`src/rtl/sseg_mux_n_if.sv`:
```
// ---------------------------------------------------------------------------
// sseg_mux_n_if : display data in / SSEG pins out for the N-digit scanner
// Revision 1.0
// ---------------------------------------------------------------------------
`default_nettype none

interface sseg_mux_n_if #(
  parameter int DIGITS = 8
);
  logic [4*DIGITS-1:0] value_i;
  logic [DIGITS-1:0]   dp_en_i;
  logic [DIGITS-1:0]   blank_i;
  logic                lz_suppress_i;
  logic [3:0]          bright_i;
  logic                debug_i;
  logic [7:0]          sseg_ca_o;
  logic [DIGITS-1:0]   sseg_an_o;
  logic                frame_done_o;

  modport master (
    output value_i, dp_en_i, blank_i, lz_suppress_i, bright_i, debug_i,
    input  sseg_ca_o, sseg_an_o, frame_done_o
  );

  modport slave (
    input  value_i, dp_en_i, blank_i, lz_suppress_i, bright_i, debug_i,
    output sseg_ca_o, sseg_an_o, frame_done_o
  );
endinterface

`default_nettype wire

```
`src/rtl/sseg_mux_n.sv`:
```
// ---------------------------------------------------------------------------
// sseg_mux_n : N-digit multiplexed seven-segment driver with frame shadowing
// Revision 1.0
// ---------------------------------------------------------------------------
`default_nettype none

module sseg_mux_n #(
  parameter int DIGITS   = 8,
  parameter int SCAN_DIV = 16384
) (
  input  logic        clk,
  input  logic        rst_n,
  sseg_mux_n_if.slave bus
);

  localparam int IDX_W = (DIGITS > 1) ? $clog2(DIGITS) : 1;
  localparam int CNT_W = $clog2(SCAN_DIV);

  localparam logic [IDX_W-1:0] C_IDX_LAST = IDX_W'(DIGITS - 1);
  localparam logic [CNT_W-1:0] C_CNT_LAST = CNT_W'(SCAN_DIV - 1);

  logic [CNT_W-1:0]    slot_cnt_q, slot_cnt_d;
  logic [IDX_W-1:0]    idx_q, idx_d;
  logic [4*DIGITS-1:0] sh_val_q, sh_val_d;
  logic [DIGITS-1:0]   sh_dp_q, sh_dp_d;
  logic [DIGITS-1:0]   sh_blank_q, sh_blank_d;
  logic [7:0]          ca_q, ca_d;
  logic [DIGITS-1:0]   an_q, an_d;

  logic                w_slot_end;
  logic                w_snap;
  logic [DIGITS-1:0]   w_zero_from;
  logic [3:0]          w_nib;
  logic                w_dp;
  logic                w_blank;
  logic                w_sup;
  logic                w_dark;
  logic                w_lit;

  function automatic logic [6:0] seg_lut(input logic [3:0] n);
    logic [7:0] s;
    case (n)
      4'h0: s = 8'hC0;
      4'h1: s = 8'hF9;
      4'h2: s = 8'hA4;
      4'h3: s = 8'hB0;
      4'h4: s = 8'h99;
      4'h5: s = 8'h92;
      4'h6: s = 8'h82;
      4'h7: s = 8'hF8;
      4'h8: s = 8'h80;
      4'h9: s = 8'h90;
      4'hA: s = 8'h88;
      4'hB: s = 8'h83;
      4'hC: s = 8'hC6;
      4'hD: s = 8'hA1;
      4'hE: s = 8'h86;
      default: s = 8'h8E;
    endcase
    return s[6:0];
  endfunction

  // Scan sequencing; shadows reload only at the frame boundary.
  always_comb begin
    w_slot_end = bus.debug_i || (slot_cnt_q == C_CNT_LAST);
    w_snap     = w_slot_end && (idx_q == '0);
    slot_cnt_d = w_slot_end ? '0 : slot_cnt_q + 1'b1;
    if (!w_slot_end) begin
      idx_d = idx_q;
    end else if (idx_q == '0) begin
      idx_d = C_IDX_LAST;
    end else begin
      idx_d = idx_q - 1'b1;
    end
    sh_val_d   = w_snap ? bus.value_i : sh_val_q;
    sh_dp_d    = w_snap ? bus.dp_en_i : sh_dp_q;
    sh_blank_d = w_snap ? bus.blank_i : sh_blank_q;
  end

  // w_zero_from[i]: every shadow nibble from i up to the leftmost digit is 0.
  for (genvar gi = 0; gi < DIGITS; gi++) begin : g_lz
    assign w_zero_from[gi] = ~|sh_val_d[4*DIGITS-1:4*gi];
  end

  always_comb begin
    w_nib   = '0;
    w_dp    = 1'b0;
    w_blank = 1'b0;
    for (int i = 0; i < DIGITS; i++) begin
      if (idx_d == IDX_W'(i)) begin
        w_nib   = sh_val_d[4*i +: 4];
        w_dp    = sh_dp_d[i];
        w_blank = sh_blank_d[i];
      end
    end
    w_sup  = bus.lz_suppress_i && (idx_d != '0) && w_zero_from[idx_d];
    w_dark = w_blank || w_sup;
    w_lit  = !w_dark && (bus.debug_i || (slot_cnt_d[3:0] <= bus.bright_i));
    ca_d   = w_dark ? 8'hFF : {~w_dp, seg_lut(w_nib)};
    an_d   = w_lit ? ~(DIGITS'(1) << idx_d) : '1;
  end

  // Outputs are derived from the post-edge scan state so anode and cathode move together.
  always_ff @(posedge clk or negedge rst_n) begin
    if (!rst_n) begin
      slot_cnt_q <= '0;
      idx_q      <= C_IDX_LAST;
      sh_val_q   <= '0;
      sh_dp_q    <= '0;
      sh_blank_q <= '0;
      ca_q       <= 8'hFF;
      an_q       <= '1;
    end else begin
      slot_cnt_q <= slot_cnt_d;
      idx_q      <= idx_d;
      sh_val_q   <= sh_val_d;
      sh_dp_q    <= sh_dp_d;
      sh_blank_q <= sh_blank_d;
      ca_q       <= ca_d;
      an_q       <= an_d;
    end
  end

  assign bus.sseg_ca_o    = ca_q;
  assign bus.sseg_an_o    = an_q;
  assign bus.frame_done_o = w_snap;

endmodule

`default_nettype wire
```
`src/flat_wrapper.sv`:
```
// flat-port wrapper written by rule: the top's interface ports become plain ports
module sseg_mux_n_flat 
#(
  parameter int DIGITS   = 8,
  parameter int SCAN_DIV = 16384
)
  (clk, rst_n, bus_value_i, bus_dp_en_i, bus_blank_i, bus_lz_suppress_i, bus_bright_i, bus_debug_i, bus_sseg_ca_o, bus_sseg_an_o, bus_frame_done_o);
  sseg_mux_n_if #(.DIGITS(DIGITS)) bus_i ();
  input  logic clk;
  input  logic rst_n;
  input wire logic [$bits(bus_i.value_i)-1:0] bus_value_i;
  input wire logic [$bits(bus_i.dp_en_i)-1:0] bus_dp_en_i;
  input wire logic [$bits(bus_i.blank_i)-1:0] bus_blank_i;
  input wire logic [$bits(bus_i.lz_suppress_i)-1:0] bus_lz_suppress_i;
  input wire logic [$bits(bus_i.bright_i)-1:0] bus_bright_i;
  input wire logic [$bits(bus_i.debug_i)-1:0] bus_debug_i;
  output wire logic [$bits(bus_i.sseg_ca_o)-1:0] bus_sseg_ca_o;
  output wire logic [$bits(bus_i.sseg_an_o)-1:0] bus_sseg_an_o;
  output wire logic [$bits(bus_i.frame_done_o)-1:0] bus_frame_done_o;
  assign bus_i.value_i = bus_value_i;
  assign bus_i.dp_en_i = bus_dp_en_i;
  assign bus_i.blank_i = bus_blank_i;
  assign bus_i.lz_suppress_i = bus_lz_suppress_i;
  assign bus_i.bright_i = bus_bright_i;
  assign bus_i.debug_i = bus_debug_i;
  assign bus_sseg_ca_o = bus_i.sseg_ca_o;
  assign bus_sseg_an_o = bus_i.sseg_an_o;
  assign bus_frame_done_o = bus_i.frame_done_o;
  sseg_mux_n #(.DIGITS(DIGITS), .SCAN_DIV(SCAN_DIV)) u_core (.clk(clk), .rst_n(rst_n), .bus(bus_i));
endmodule
```
`config.mk`:
```
export PLATFORM = asap7
export DESIGN_NAME = sseg_mux_n_flat
export DESIGN_NICKNAME = d
export VERILOG_FILES = /design/src/rtl/sseg_mux_n_if.sv /design/src/rtl/sseg_mux_n.sv /design/src/flat_wrapper.sv
export SDC_FILE = /design/constraint.sdc
export NUM_CORES = 1
export LEC_CHECK = 0
export ABC_AREA = 0
export BUFFER_PORTS_ARGS = -buffer_cell BUFx2_ASAP7_75t_R
export CAP_MARGIN = 0
export CORE_UTILIZATION = 60
export CORNER = BC
export CTS_CLUSTER_SIZE = 8
export DETAILED_ROUTE_END_ITERATION = 6
export GPL_TIMING_DRIVEN = 0
export PLACE_DENSITY = 0.86
export SLEW_MARGIN = 20
export SYNTH_ARGS = -nofsm -noshare
export SYNTH_HDL_FRONTEND = slang
export SYNTH_SLANG_ARGS = --single-unit
```
`constraint.sdc`:
```
# times in ps, capacitances in fF
create_clock -name clk -period 840 [get_ports clk]
set_clock_uncertainty 20 [all_clocks]
set_input_delay 126 -clock clk [delete_from_list [all_inputs] [get_ports clk]]
set_output_delay 126 -clock clk [all_outputs]
set_load 2 [all_outputs]
```
; ---- Word level (Yosys, flattened, before mapping)
; Memories as Yosys holds them, arrays and structs flattened.
; Index checks and enable logic that the tools add are counted.
[totals]
mem_bits_ro = 112
in_bits = 56
register_bits = 81
mem_count = 1
[mem_list]
columns = name, words, word_bits, rd, rd_ports_with_merged_regs, wr, line
row1 = (name not given), 16, 7, 1, 0, 0, sseg_mux_n.sv:42  ; case (n)
[classes]
shift = 1
n_reduce_logical = 27
bitwise_logic = 2
muxes = 34
n_lt_le_gt_ge = 2
addsub = 2
eq_ne = 8
[ops]
columns = cell, count
row1 = $mux 32, 1
row2 = $mux 4, 8
row3 = $mux 8, 4
row4 = $reduce_or 32->1, 1
row5 = $reduce_or 28->1, 1
row6 = $reduce_or 24->1, 1
row7 = $reduce_or 20->1, 1
row8 = $mux 1, 17
row9 = $reduce_or 16->1, 1
row10 = $add 14x1->14 const B, 1
row11 = $eq 14x14->1 const B, 1
row12 = $mux 14, 1
row13 = $eq 3x3->1 const B, 4
row14 = $reduce_or 12->1, 1
row15 = $logic_not 1->1, 9
row16 = $not 8->8, 1
row17 = $reduce_or 8->1, 1
row18 = $shl 1x3->8 const A, 1
row19 = $eq 3x2->1 const B, 2
row20 = $logic_not 3->1, 2
row21 = $mux 3, 2
row22 = $le 4x4->1, 1
row23 = $logic_and 1x1->1, 4
row24 = $lt 3x4->1 const B, 1
row25 = 7 further kinds, 9

; ---- Longest topological paths before layout
[logic_depth]
word_depth = 16
ltp_mapped = 13
mapped_depth_nobuf = 10

; ---- Worst setup path before layout
; No wires, ideal clock.
[synth_path]
path_type = input to register
from = in bus_debug_i
to = reg u_core.ca_q[1], in the netlist u_core.bus.sseg_ca_o[1]
arrival_ps = 378.6
slack_ps = 426.6
setup_ps = 14.8
n_path_buf = 4
stages = 13
path_cell_list = BUFx2 > INVx1 > BUFx2 > NAND2x1 > AO21x1 > OA211x2 > BUFx3 > OR4x1 > AO211x2 > OA211x2 > OAI21x1 > BUFx4f > AO221x2
[synth_between]
elab_chain_len = 13
[synth_lines]
columns = element, line
row1 = start: declaration, flat_wrapper.sv:16  ; input wire logic [$bits(bus_i.debug_i)-1:0] bus_debug_i;
row2 = $logic_or 1x1->1 (*), sseg_mux_n.sv:65  ; w_slot_end = bus.debug_i || (slot_cnt_q == C_CNT_LAST);
row3 = $logic_and 1x1->1 (*), sseg_mux_n.sv:66  ; w_snap = w_slot_end && (idx_q == '0);
row4 = $mux 32 (*), sseg_mux_n.sv:75  ; sh_val_d = w_snap ? bus.value_i : sh_val_q;
row5 = net u_core.sh_val_d[0], sseg_mux_n.sv:24  ; logic [4*DIGITS-1:0] sh_val_q, sh_val_d;
row6 = $mux 4 (8 in a row), sseg_mux_n.sv:90  ; if (idx_d == IDX_W'(i)) begin
row7 = $mem_v2 16x7, -
row8 = $mux 8 (*), sseg_mux_n.sv:99  ; ca_d = w_dark ? 8'hFF : {~w_dp, seg_lut(w_nib)};
row9 = net u_core.ca_d[1], sseg_mux_n.sv:27  ; logic [7:0] ca_q, ca_d;
row10 = end signal: assignment, sseg_mux_n.sv:111  ; ca_q <= 8'hFF;
row11 = end signal: assignment, sseg_mux_n.sv:119  ; ca_q <= ca_d;
row12 = end: declaration, sseg_mux_n.sv:27
; The timed path passes the listed nets; every way through them passes the cells marked *. The select of a mux whose other input is x is not followed.

; ---- Worst setup path in the final report
[layout_path]
from = reg u_core.slot_cnt_q[1]
to = out bus_frame_done_o
[layout_between]
elab_chain_len = 3
[layout_lines]
columns = element, line
row1 = start: declaration, sseg_mux_n.sv:22  ; logic [CNT_W-1:0] slot_cnt_q, slot_cnt_d;
row2 = start signal: assignment, sseg_mux_n.sv:114  ; slot_cnt_q <= slot_cnt_d;
row3 = $eq 14x14->1, sseg_mux_n.sv:65
row4 = $logic_or 1x1->1, sseg_mux_n.sv:65
row5 = $logic_and 1x1->1, sseg_mux_n.sv:66
row6 = end: declaration, flat_wrapper.sv:19  ; output wire logic [$bits(bus_i.frame_done_o)-1:0] bus_frame_done_o;
; No other way between the ends.

==> flow_summary.toml <==
[run_status]
outcome = "complete, no violations"

[clock_tree]
post-cts-setup-buffer-count = 0
cts-resized-gates = 0
holdBufCountCts = 0
cts_inserted_buffers = 9
cts_sinks = 81
cts_tree = "built"
clk_latency_ps = 47
h-tree-depth = 3
cts_buffer_depth = 2
cts-root-buf = "BUFx4"
clk_pin_slew_ps = 17

[global_route]
grt_overflow = 0
grt_first_pass_wirelength_mm = 2.58
grt_max_degree = 33
grt_pass1_vias = 5196
grt_usage_pct = 12.0

[synth]
yosysWarnings = 1
synth_ff_type = "DFFASRHQNx1"
async_flop_share_pct = 100
synth-seq-cells = 81
yosysMostFrequentCell = "DFFASRHQNx1"
synth.avg_cell_area_um2 = 0.140
ys_types = 42
ys_seq_area_share_pct = 42.6
synth_top_area_cell = "DFFASRHQNx1"
synthDominantCellAreaShare_pct = 42.6
synth_area_leaders = "DFFASRHQNx1, NAND2x1, OA21x2, OR4x1, OR3x1"
synth_area_um2 = 72.0
synthTopCellsByCount = "DFFASRHQNx1, NAND2x1, OA21x2, INVx1, OR3x1"
syn_inst = 513

[sta]
finalSetupViolations = 0
maxSlewHeadroom_pct = 73.0
tns_ps = 0
finalHoldViolations = 0
worstMarginPinSlew_ps = 86.3
rsz0062_at_grt = "no"
fin_crit_sh_pct = 50.3
fmax_ghz = 2.37
min_period_ps = 423
slew_violations = 0
whs_ps = 20.5

[power_and_ir_drop]
p_seq_share_pct = 31.6
switching_share_pct = 38.9
power_density_nw_per_um2 = 9400
finalPower_mw = 0.805
vdd_drop_max_uv = 4990
combPwrFrac_pct = 55.4
p_int_mw = 0.491
p_leak_nw = 45.0
power.switching_mw = 0.313
clkPwrFrac_pct = 13.0

[floorplan]
ioPinCount = 73
die_h_um = 13.0
die_area_um2 = 168
die_w_um = 13.0
start_util_pct = 61.1
core_area_um2 = 118
std_cell_rows = 40

[cells_and_area]
num-nets-final = 733
area_growth_pct = 18.9
drive_gt1_share_pct = 36.0
fin_area_um2 = 85.6
fillers = 607
antenna_cells = 0

[setup_path]
critPathLaunchType = "register"
crit_path_start = "u_core.slot_cnt_q[1]"
rr_worst_depth = 11
slowest_delay_ps = 57
crit_arrival_ps = 277
crit_fanout = 10
rr_startpoint = "u_core.slot_cnt_q[1]"
rr_endpoint = "u_core.bus.sseg_ca_o[1]"
required_ps = 694
critPathKind = "reg2out"
critPathCapture = "bus_frame_done_o"
crit_path_end_kind = "output pin"
cp_cell_sequence = "OR4x2, OR2x2, OAI21x1, NAND2x2, INVx2, BUFx2"
reg2reg_slack_ps = 454
slowest_stage = "DFFASRHQNx1"

[placed_design]
gp_congestion = 0.626
place_area_um2 = 83.6
hpwl_mm = 1.25
port_buffers = 71

[job]
drv_cap = 0

[routing]
drt_first_pass_iters = 4
num_vias = 5635
drcViolationCount = 0
antenna_left = 0
drt_wl_total_mm = 1.61
wl_per_cell_um = 2.12
drtIter0Drc = 170
vias_per_cell = 7.40

[worst_hold_path]
hold_path.class = "reg2reg"
-- power groups by stage --
stage / clock (mW) / sequential [mW] / combinational [mW]
2_1_floorplan: 0 / 0.253 / 0.379
3_3_place_gp: 0 / 0.258 / 0.433
3_5_place_dp: 0 / 0.258 / 0.440
4_1_cts: 0.104 / 0.254 / 0.442
5_1_grt: 0.108 / 0.257 / 0.461
6_report: 0.104 / 0.254 / 0.446
-- sequential cells by signal (all words and copies together) (netlist names) --
name,flops
u_core.bus.sseg_ca_o,8
u_core.idx_q,3
u_core.slot_cnt_q,14
u_core.sh_dp_q,8
u_core.bus.sseg_an_o,8
u_core.sh_blank_q,8
u_core.sh_val_q,32
-- cell type report --
class                      count  area [um2]  share of cell area, %
timing repair buffer          73        5.82                   6.80
sequential                    81        30.7                   35.9
clock inverter                 1      0.0729                 0.0852
tie                           81        3.54                   4.14
clock buffer                  14        1.85                   2.16
buffer                        39        3.32                   3.88
tap                           80        2.33                   2.73
multi-input combinational    348        36.0                   42.0
inverter                      44        1.97                   2.30
-- logic make-up after synthesis --
kind of cell | after synthesis | share of synthesized area [%]
flip-flops | 81 | 42.6
buffers and inverters | 83 | 7.35
XOR/XNOR | 6 | 1.34
other | 1 | 0.0608
adder cells (fa/ha/maj) | 3 | 0.547
AO/OA/AOI/OAI | 149 | 24.0
AND/OR/NAND/NOR | 190 | 24.1
-- routing by layer --
| layer | global-route usage [%] | routed length [um] | vias up |
|---|---|---|---|
| M7 | 0 | 0 | - |
| M5 | 3.29 | 49 | 0 |
| M6 | 0 | 0 | 0 |
| M4 | 3.18 | 233 | 52 |
| M3 | 25.0 | 819 | 494 |
| M2 | 27.4 | 512 | 3046 |
| M1 | - | - | 2043 |
-- metrics by stage --
| step | cells | utilization, % | setup WS [ps] |
|---|---|---|---|
| after CTS | 761 | 72.6 | 420 |
| after floorplan | 593 | - | 427 |
| after global placement | 744 | 70.5 | 404 |
| after global routing | 761 | 72.6 | 409 |
| after detailed placement | 746 | 71.0 | 403 |
| final | 761 | 72.6 | 417 |
-- worst min-delay path by stage --
stage / end / slack, ps / cells past startpoint / start
6_report: u_core.slot_cnt_q[13] / 20 / 1 / u_core.slot_cnt_q[13]
5_1_grt: u_core.slot_cnt_q[13] / 21 / 1 / u_core.slot_cnt_q[13]
3_3_place_gp: u_core.slot_cnt_q[13] / 19 / 1 / u_core.slot_cnt_q[13]
3_5_place_dp: u_core.slot_cnt_q[13] / 20 / 1 / u_core.slot_cnt_q[13]
4_1_cts: u_core.slot_cnt_q[13] / 20 / 1 / u_core.slot_cnt_q[13]
2_1_floorplan: u_core.slot_cnt_q[13] / 18 / 1 / u_core.slot_cnt_q[13]
-- cells in the final DEF, fill, tap and decap left out, types with 9 or more instances in the layout --
cell type	synthesis	routed
AND2x2	20	20
AND3x1	13	13
AO21x1	29	29
AO22x1	9	9
AOI22x1	9	9
BUFx2	28	99
BUFx4	0	9
DFFASRHQNx1	81	81
INVx1	42	42
NAND2x1	56	56
NOR2x1	14	14
OA211x2	14	14
OA21x2	43	43
OAI21x1	17	17
OR2x2	15	15
OR3x1	32	32
OR4x1	28	28
TIEHIx1	1	81
-- worst max-delay path, delay by kind of cell (launching register included) --
| family | cells | cell delay (ps) |
|---|---|---|
| AO/OA/AOI/OAI | 1 | 36 |
| buffers and inverters | 2 | 41 |
| flip-flops | 1 | 57 |
| AND/OR/NAND/NOR | 3 | 91 |
No activity file was read; power rests on OpenSTA's default activity.
